<file path="config.mk">
export PLATFORM = asap7
export DESIGN_NAME = instr_fetch_unit
export DESIGN_NICKNAME = d
export VERILOG_FILES = /design/src/rtl/instr_fetch_unit.sv
export SDC_FILE = /design/constraint.sdc
export NUM_CORES = 1
export LEC_CHECK = 0
export ABC_AREA = 1
export BUFFER_PORTS_ARGS = -buffer_cell BUFx2_ASAP7_75t_R
export CORE_ASPECT_RATIO = 0.9
export CORE_UTILIZATION = 55
export CORNER = BC
export DETAILED_ROUTE_END_ITERATION = 10
export HOLD_SLACK_MARGIN = 10.0
export PLACE_DENSITY_LB_ADDON = 0.3
export SLEW_MARGIN = 20
export SYNTH_ARGS = -nofsm -noshare
export SYNTH_HDL_FRONTEND = slang
export SYNTH_SLANG_ARGS = --single-unit
export TNS_END_PERCENT = 10
</file>
<file path="constraint.sdc">
# times in ps, capacitances in fF
create_clock -name CLOCK_50 -period 190 [get_ports CLOCK_50]
set_input_delay 9.5 -clock CLOCK_50 [delete_from_list [all_inputs] [get_ports CLOCK_50]]
set_output_delay 9.5 -clock CLOCK_50 [all_outputs]
set_load 1 [all_outputs]
</file>
<file path="src/rtl/instr_fetch_unit.sv">
// Instruction fetch stage: reads instruction memory at pc1, waits MEM_LAT cycles,
// latches the word and opcode, then advances the PC or takes a pending jump.
module instr_fetch_unit #(
  parameter int DATA_W   = 16,
  parameter int ADDR_W   = 16,
  parameter int MEM_LAT  = 2,
  parameter int RESET_PC = 0
) (
  input  logic              CLOCK_50,
  input  logic              reset,
  input  logic              fetch_req,
  input  logic              pc_load,
  input  logic [ADDR_W-1:0] pc_in,
  input  logic [DATA_W-1:0] imem_data,
  output logic [ADDR_W-1:0] pc1,
  output logic              imem_rd,
  output logic [DATA_W-1:0] instr,
  output logic [3:0]        ir_out,
  output logic              instr_valid,
  output logic              busy
);

  localparam int CNT_W = (MEM_LAT > 1) ? $clog2(MEM_LAT) : 1;

  typedef enum logic [1:0] {
    S_IDLE    = 2'd0,
    S_ISSUE   = 2'd1,
    S_WAIT    = 2'd2,
    S_CAPTURE = 2'd3
  } state_t;

  state_t            state, state_nxt;
  logic [CNT_W-1:0]  wait_cnt;
  logic              pend_vld;
  logic [ADDR_W-1:0] pend_pc;

  always_ff @(posedge CLOCK_50) begin
    if (reset) state <= S_IDLE;
    else       state <= state_nxt;
  end

  // WAIT exits on the cycle its counter reaches zero, so it lasts MEM_LAT-1 cycles
  always_comb begin
    state_nxt = state;
    case (state)
      S_IDLE:    if (!pc_load && fetch_req) state_nxt = S_ISSUE;
      S_ISSUE:   state_nxt = (MEM_LAT > 1) ? S_WAIT : S_CAPTURE;
      S_WAIT:    if (wait_cnt <= CNT_W'(1)) state_nxt = S_CAPTURE;
      S_CAPTURE: state_nxt = S_IDLE;
      default:   state_nxt = S_IDLE;
    endcase
  end

  always_comb begin
    imem_rd = 1'b0;
    busy    = 1'b0;
    case (state)
      S_ISSUE:   begin imem_rd = 1'b1; busy = 1'b1; end
      S_WAIT:    busy = 1'b1;
      S_CAPTURE: busy = 1'b1;
      default:   ;
    endcase
  end

  always_ff @(posedge CLOCK_50) begin
    if (reset) begin
      wait_cnt <= '0;
    end else if (state == S_ISSUE) begin
      wait_cnt <= CNT_W'(MEM_LAT - 1);
    end else if (state == S_WAIT && wait_cnt != '0) begin
      wait_cnt <= wait_cnt - CNT_W'(1);
    end
  end

  // A jump seen in the CAPTURE cycle itself is the newest target and wins
  always_ff @(posedge CLOCK_50) begin
    if (reset) begin
      pc1         <= ADDR_W'(RESET_PC);
      pend_vld    <= 1'b0;
      pend_pc     <= '0;
      instr       <= '0;
      ir_out      <= '0;
      instr_valid <= 1'b0;
    end else begin
      instr_valid <= 1'b0;
      case (state)
        S_IDLE: begin
          if (pc_load) pc1 <= pc_in;
        end
        S_ISSUE, S_WAIT: begin
          if (pc_load) begin
            pend_vld <= 1'b1;
            pend_pc  <= pc_in;
          end
        end
        S_CAPTURE: begin
          instr       <= imem_data;
          ir_out      <= imem_data[DATA_W-1:DATA_W-4];
          instr_valid <= 1'b1;
          if (pc_load)       pc1 <= pc_in;
          else if (pend_vld) pc1 <= pend_pc;
          else               pc1 <= pc1 + ADDR_W'(1);
          pend_vld <= 1'b0;
        end
        default: ;
      endcase
    end
  end

endmodule

</file>
* Word-level counts from Yosys, hierarchy flattened
Cells that the tools add are included.
** Word-level totals
- Register bits after elaboration :: 56
- Latch bits :: 0
- Memory bits (writable) :: 0
- ROM bits :: 0
- Input bits :: 36
- Output and inout port bits :: 39
- Logic and storage cells :: 35
- Memories :: 0
** Cells by class
- Add/subtract/negate cells :: 1
- Multipliers :: 0
- Div/mod/pow operators :: 0
- Magnitude comparators :: 0
- Eq/ne operators :: 6
- Shift-type cells :: 0
- Muxes and demuxes :: 11
- Bitwise operators :: 0
- Reductions and logical operators :: 10
** Operators by type and width (number)
- 16-bit two-way mux :: 3
- 16-bit one-hot mux with 2 select lines :: 1
- 16-bit by 1-bit adder with 16-bit output (second input constant) :: 1
- 2-bit one-hot mux with 4 select lines :: 1
- 2-bit != test (second input constant) :: 3
- 2-bit AND reduction :: 3
- 2-bit equality test (second input constant) :: 2
- 1-bit two-way mux :: 4
- 2-bit nonzero test :: 2
- 3-bit OR reduction :: 1
- 2-bit by 1-bit equality test with 1-bit output (second input constant) :: 1
- 2-bit logical NOT :: 1
- 2-bit two-way mux :: 1
- 1-bit one-hot mux with 2 select lines :: 1
- 2-bit OR reduction :: 1
- 1-bit logical AND :: 1
- 1-bit logical NOT :: 1

* Longest topological paths before layout
Gate-level depths: netlist of run 1.
- Depth after elaboration :: 4
- Depth in mapped cells :: 8
- Depth with buffers taken out :: 8

* Worst setup path after synthesis of run 1
Ideal clock, no wire load.
- Kind :: flip-flop to flip-flop
- From :: register state[0]
- To :: register pend_pc[10]
- Setup time :: 15.0 ps
- Arrival :: 172.3 ps
- Data required time :: 175.0 ps
- Path slack :: 2.7 ps
- Cell stages (with the launch flop) :: 9
- Path buffers :: 1
- Clock period less this slack :: 187.3 ps
- Path through :: DFFHQNx1 -> NOR2x2 -> INVx5 -> NAND2x2 -> NOR2x2 -> INVx3 -> BUFx6f -> OA21x2 -> OA21x2
** Between the ends
- Word-level cells in the longest chain between the ends :: 3
- Elaborated cells on any way between the ends :: 4
- Those cells by class :: eq/ne (2); reduce/logical (2)
** Ends and longest elaborated chain
- start, declared :: RTL line 32 : state_t state, state_nxt;
- start signal, assigned :: RTL line 39 : else state <= state_nxt;
- 2-bit by 1-bit equality test with 1-bit output or 2-bit equality test (tied branches) :: RTL line 86 : case (state)
- 2-bit OR reduction (*) :: RTL line 86
- 2-bit AND reduction (no source line) (*)
- end signal, assigned :: RTL line 93 : pend_pc <= pc_in;
- end, declared :: RTL line 35 : logic [ADDR_W-1:0] pend_pc;
Every way passes the cells marked *; elsewhere a longest branch is shown, timed or not.
A chain may end at the register's enable or synchronous reset.

* Worst setup path after layout of run 1
- From :: register state[0]
- To :: register pend_pc[12]
Same word-level chain as after synthesis.

==> results of run 1 <==
final timing paths:
path	start	end	slack, ps	cells past startpoint
worst max-delay path	state[0]	pend_pc[12]	4	7
worst min-delay path	reset	pend_pc[1]	12	4
worst max register to register	state[0]	pend_pc[12]	4	7
worst min register to register	pend_pc[3]	pend_pc[3]	37	1
report_power, final:
group	internal, W	switching [W]	total [W]
clock network	0.000126	0.000138	0.000264
registers	0.000455	0.0000270	0.000482
logic	0.000149	0.000132	0.000281
logic make-up (layout without fill, tap and decap cells):
group                  after synthesis  after routing
flip-flops                          52             52
XOR/XNOR                             8              8
AND/OR/NAND/NOR                     64             64
AO/OA/AOI/OAI                      147            147
buffers and inverters               77            254
worst reg2reg max path: cells and delay by family, from the launching register on:
kind,cells,stage delay [ps]
AND/OR/NAND/NOR,3,48
flip-flops,1,55
buffers and inverters,2,35
AO/OA/AOI/OAI,2,41
synthesized netlist by cell type, drive strengths merged:
cell	instances	area [um^2]
OA21	65	6.634
INV	57	2.639
DFFHQN	52	15.16
AO21	35	3.062
AOI21	32	3.732
NAND2	28	2.624
NOR2	26	2.391
BUF	20	1.764
OAI21	10	1.166
XOR2	7	1.123
AND2	6	0.5249
OA211	5	0.5832
AND3	2	0.1750
NAND3	1	0.1604
OR2	1	0.08748
XNOR2	1	0.1604
registers in the layout, summed over array words and instances, names as in the netlist:
register / count
pend_pc: 16
instr_valid: 1
instr: 15
pc1: 16
pend_vld: 1
ir_out: 1
state: 2
metal layers:
metal	global-route usage (%)	routed length (um)	vias up
M4	3.037	100	52
M1	-	-	1473
M6	0	0	0
M2	21.92	324	1875
M5	4.286	52	0
M3	21.20	477	205
M7	0	0	-
metrics by stage:
| stage | total power (W) | util [%] |
|---|---|---|
| finish | 0.001026 | 76.75 |
| detailed placement | 0.0007277 | 65.12 |
| CTS | 0.001019 | 76.08 |
| global route | 0.001053 | 76.75 |
| global placement | 0.0007251 | 65.12 |
| floorplan | 0.0006738 | - |
timing repair:
item / in CTS / in global routing
hold buffers: 98 / 3
gates resized for setup: 1 / 3
setup endpoints to repair: 6 / 13
setup buffers: 0 / 2
hold endpoints to repair: 50 / 3
final cells by class:
| class | count | area [um^2] |
|---|---|---|
| well taps | 60 | 1.750 |
| inverters | 57 | 2.668 |
| flip-flops and latches | 52 | 15.19 |
| fillers | 375 | 17.29 |
| multi-input cells | 219 | 22.42 |
| repair buffers | 189 | 14.04 |
| clock buffers | 8 | 0.9914 |
==> impl_metrics.csv, run 1 <==
group,metric,value,unit
outcome,status,"complete, no violations",
timing,fmax,5365,MHz
critical_path,cp-start-kind,"register",
power,leakage,35.99,nW
detailed_routing,ant_nets,0,
clock_tree,htree_levels,2,
timing,final-setup-viol-count,0,
layout,nNetsFinal,560,
clock_tree,cts_tree,"done",
clock_tree,clk_path_buf_depth,2,
logic_synthesis,yosysWarnings,1,
timing,finalHoldViolCount,0,
logic_synthesis,synth_xor_area_share,3.056,%
layout,final_area,57.07,um^2
placement,post-place-cells,474,
logic_synthesis,synth_simple_gate_area_share,14.20,%
power,power.density,17990,nW/um^2
layout,drive_gt1_share,55.81,%
clock_tree,cts.sink_count,52,
global_route,grt_usage,10.37,%
logic_synthesis,netlist_instances,348,
run,max_cap_viol_count,0,
layout,areaGrowthSynthToFinish,35.90,%
die,io-pin-count,75,
detailed_routing,drt-pass1-iter-count,3,
critical_path,worstSetupPathType,"reg -> reg",
timing,final_max_slew_viol_count,0,
power,vdd.ir_drop.worst,6166,uV
layout,final_cell_mix,"BUFx2, OA21x2, INVx1, DFFHQNx1, AO21x1",
critical_path,crit_chain,"NOR2x2, INVx5, NAND2x2, NOR2x2, INVx5, OA21x2, OA21x2",
clock_tree,root_buffer,"BUFx2",
logic_synthesis,syn_nets,384,
placement,dpl_cell_area,48.42,um^2
die,rows,30,
timing,period_needed,186.4,ps
hold_path,hp-class,"in -> reg",
critical_path,cp_max_fo,21,
logic_synthesis,synth_comb_area_leader,"compound AO/OA/AOI/OAI gates",
timing,worst_pin_slew,71.98,ps
die,initial_utilization,56.47,%
logic_synthesis,synth_compound_area_share,36.15,%
layout,fin_cells,585,
critical_path,critPathMaxStageDelay,55,ps
timing,whs,11.81,ps
timing,tns,0,ps
placement,place_ws,-0.4962,ps
global_route,grt_max_degree,24,
global_route,grt_pass1_vias,3526,
critical_path,crit_slowest_cell,"DFFHQNx2",
timing,fin_skew,3.681,ps
placement,hpwl,619.7,um
timing,finalCritPeriodShare,98.10,%
logic_synthesis,synth_seq_cells,52,
clock_tree,clock_latency,43,ps
critical_path,worst_ep_required_time,225,ps
detailed_routing,wl_per_cell,1.631,um
logic_synthesis,ys_types,24,
timing,setup_slack,3.604,ps
critical_path,crit_path_end_kind,"register",
placement,portBuffers,74,
timing,slew_headroom,77.50,%
critical_path,path_buf_inv,2,
detailed_routing,wirelength,954,um
clock_tree,path_clk_slew,35,ps
logic_synthesis,synth_area_per_cell,0.1207,um^2
layout,antenna_cells,0,
logic_synthesis,yosysSeqAreaShare,36.11,%
placement,place.gp.congestion,0.5695,
global_route,gr-total-overflow,0,
die,core_area,74.36,um^2
critical_path,arrival,221,ps
layout,layout_commonest_cell,"BUFx2",
detailed_routing,vias_per_cell,6.162,
clock_tree,numCtsBuffers,5,
detailed_routing,post-route-drc-count,0,
logic_synthesis,synth_fa_ha_area_share,0,%
die,dieArea,115.3,um^2
critical_path,critPathTopFamily,"flip-flops",
detailed_routing,drtIter0Drc,86,
global_route,grt_pass1_wl,1553,um
detailed_routing,vias,3605,
die,die_w,11.21,um
logic_synthesis,netlist_area,41.99,um^2
die,die_h,10.29,um
(Power assumes the default switching activity.)
==> inputs of run 2 (changes only) <==
- ABC_AREA: 1 -> 0
- CORE_UTILIZATION: 55 -> 38
- GPL_TIMING_DRIVEN: not set -> 0
==> run 2 against run 1 <==
  * The run now ends with setup timing unresolved
  * Worst setup slack got worse by 8.6 ps
  * Sequential share of layout area increased by 1.6 points
  * Global-route usage decreased by 2.4 points
  * Core utilization decreased by 23 points
  * Maximum frequency decreased by 4.4%
  * Combinational power is 8.5% higher
  * Routed wire length grew 4.5%
  * Clock-buffer cell count stayed put
  * Highest routed layer unchanged
  * Critical endpoint is now pc1[14]
  * Final area fell by 5.4%
==> impl_metrics.csv, run 2 <==
group,metric,value,unit
outcome,status,"finished, violations left",
outcome,violations,"setup timing",
placement,portBuffers,74,
logic_synthesis,synthFlopType,"DFFHQNx1",
critical_path,r2r_slack,-5,ps
logic_synthesis,syn_nets,347,
layout,antenna_cells,0,
layout,drive_gt1_share,56.48,%
timing,rsz0062_at_grt,"true",
critical_path,cp_max_fo,5,
clock_tree,clock_latency,46,ps
run,max_cap_viol_count,0,
hold_path,hold_start,"pc_in[7]",
clock_tree,cts_tree,"done",
power,vdd.ir_drop.worst,5243,uV
clock_tree,numCtsBuffers,5,
logic_synthesis,synth_area_per_cell,0.1261,um^2
logic_synthesis,synth_seq_cells,52,
logic_synthesis,netlist_area,39.21,um^2
detailed_routing,ant_nets,0,
logic_synthesis,yosysSeqAreaShare,38.68,%
power,power.density,19330,nW/um^2
hold_path,hp-class,"in -> reg",
clock_tree,clk_path_buf_depth,2,
logic_synthesis,synth_fa_ha_area_share,0,%
logic_synthesis,ys_types,28,
power,leakage,35.02,nW
die,core_area,100.5,um^2
logic_synthesis,netlist_top_cells_count,"DFFHQNx1, OA211x2, INVx1",
timing,whs,10.14,ps
layout,areaGrowthSynthToFinish,37.67,%
detailed_routing,wl_per_cell,1.843,um
critical_path,r2r-start,"pc1[4]",
placement,place_ws,-20.95,ps
timing,fmax,5129,MHz
layout,final_cell_mix,"BUFx2, DFFHQNx1, OA211x2, INVx1, OR3x1",
timing,fin_skew,4.709,ps
timing,slew_headroom,88.21,%
timing,finalCritPeriodShare,102.6,%
placement,place.gp.congestion,0.5435,
logic_synthesis,synth.top_cell.area_share,38.68,%
logic_synthesis,yosys.cell_count.top_type,"DFFHQNx1",
clock_tree,cts.sink_count,52,
layout,reg.largest.list,"pc1 (16), pend_pc (16), instr (15)",
global_route,grt_pass1_vias,3345,
placement,hpwl,690.1,um
critical_path,crit_start,"pc1[4]",
clock_tree,root_buffer,"BUFx4",
timing,setup_slack,-4.989,ps
critical_path,worstSetupPathType,"reg -> reg",
logic_synthesis,synthArstFlopShare,0,%
critical_path,crit_path_end_kind,"register",
timing,tns,-16.76,ps
die,rows,35,
global_route,grt_pass1_wl,1530,um
critical_path,cp-start-kind,"register",
layout,layout_commonest_cell,"BUFx2",
die,io-pin-count,75,
critical_path,arrival,232,ps
global_route,grt_max_degree,20,
die,dieArea,147.8,um^2
detailed_routing,drtIter0Drc,125,
clock_tree,htree_levels,2,
detailed_routing,drt-pass1-iter-count,6,
timing,final_max_slew_viol_count,0,
logic_synthesis,netlist_instances,311,
detailed_routing,vias,3536,
logic_synthesis,synth.largest_area_cell,"DFFHQNx1",
critical_path,worst_ep_required_time,227,ps
layout,nNetsFinal,506,
logic_synthesis,synth_simple_gate_area_share,19.49,%
die,die_w,12.71,um
logic_synthesis,synth_compound_area_share,27.37,%
global_route,gr-total-overflow,0,
detailed_routing,wirelength,997,um
global_route,grt_usage,7.987,%
power,p_total,0.001043,W
detailed_routing,post-route-drc-count,0,
die,die_h,11.64,um
logic_synthesis,synthTopCellsByArea,"DFFHQNx1, OA211x2, OR3x1, INVx1, AO21x1",
logic_synthesis,synth_xor_area_share,4.202,%
timing,worst_pin_slew,37.72,ps
logic_synthesis,synth_comb_area_leader,"compound AO/OA/AOI/OAI gates",
die,initial_utilization,39.00,%
timing,final-setup-viol-count,5,
timing,finalHoldViolCount,0,
clock_tree,path_clk_slew,21,ps
logic_synthesis,yosysWarnings,1,
detailed_routing,vias_per_cell,6.536,
timing,period_needed,195.0,ps
[run 2: metal layers]
layer / GRT usage [%] / routed length [um] / vias to the layer above
M2: 18.44 / 391 / 1867
M5: 2.618 / 47 / 0
M7: 0 / 0 / -
M1: - / - / 1391
M3: 16.00 / 474 / 221
M6: 0 / 0 / 0
M4: 1.816 / 83 / 57
[run 2: worst max-delay path: stages, from the launching register on]
cell,delay (ps)
DFFHQNx2,51
OR4x1,38
OR3x2,33
OR3x1,22
XNOR2x2,21
OA31x2,20
[run 2: power breakdown]
part	leakage (nW)	switching, W	internal, W
registers	8.74	0.0000296	0.000464
clock network	0.696	0.000132	0.000112
logic	25.6	0.000135	0.000170
total	35.0	0.000297	0.000747
[run 2: area by class of cell]
cell class | count | area (um^2)
timing repair buffer | 154 | 11.52
sequential | 52 | 15.25
buffer | 26 | 2.143
fill | 538 | 46.55
clock buffer | 8 | 0.8894
multi-input combinational | 188 | 20.25
tap | 70 | 2.041
inverter | 43 | 1.881
[run 2: cell families after synthesis]
group,after synthesis
simple gates,85
compound gates,93
xor+xnor,10
buf+inv,71
flops,52
[run 2: timing repair]
item	in CTS	in global routing
hold buffers	67	1
endpoints found under the hold margin	48	1
gates resized for setup	3	17
setup buffers	5	7
pin swaps	7	5
setup endpoints to repair	24	26
[run 2: path summary, 6_finish.rpt]
kind | end | cells past startpoint
worst max register to register | pc1[14] | 5
worst max-delay path | pc1[14] | 5
worst min-delay path | pend_pc[7] | 4
worst min register to register | pc1[11] | 1
[run 2: through the flow]
| step | util (%) | instances | cell area, um^2 |
|---|---|---|---|
| after floorplan | - | 311 | 39.22 |
| after global placement | 46.41 | 455 | 46.66 |
| after detailed placement | 46.41 | 455 | 46.66 |
| after CTS | 52.72 | 534 | 53.00 |
| after global routing | 53.69 | 541 | 53.98 |
| final | 53.69 | 541 | 53.98 |
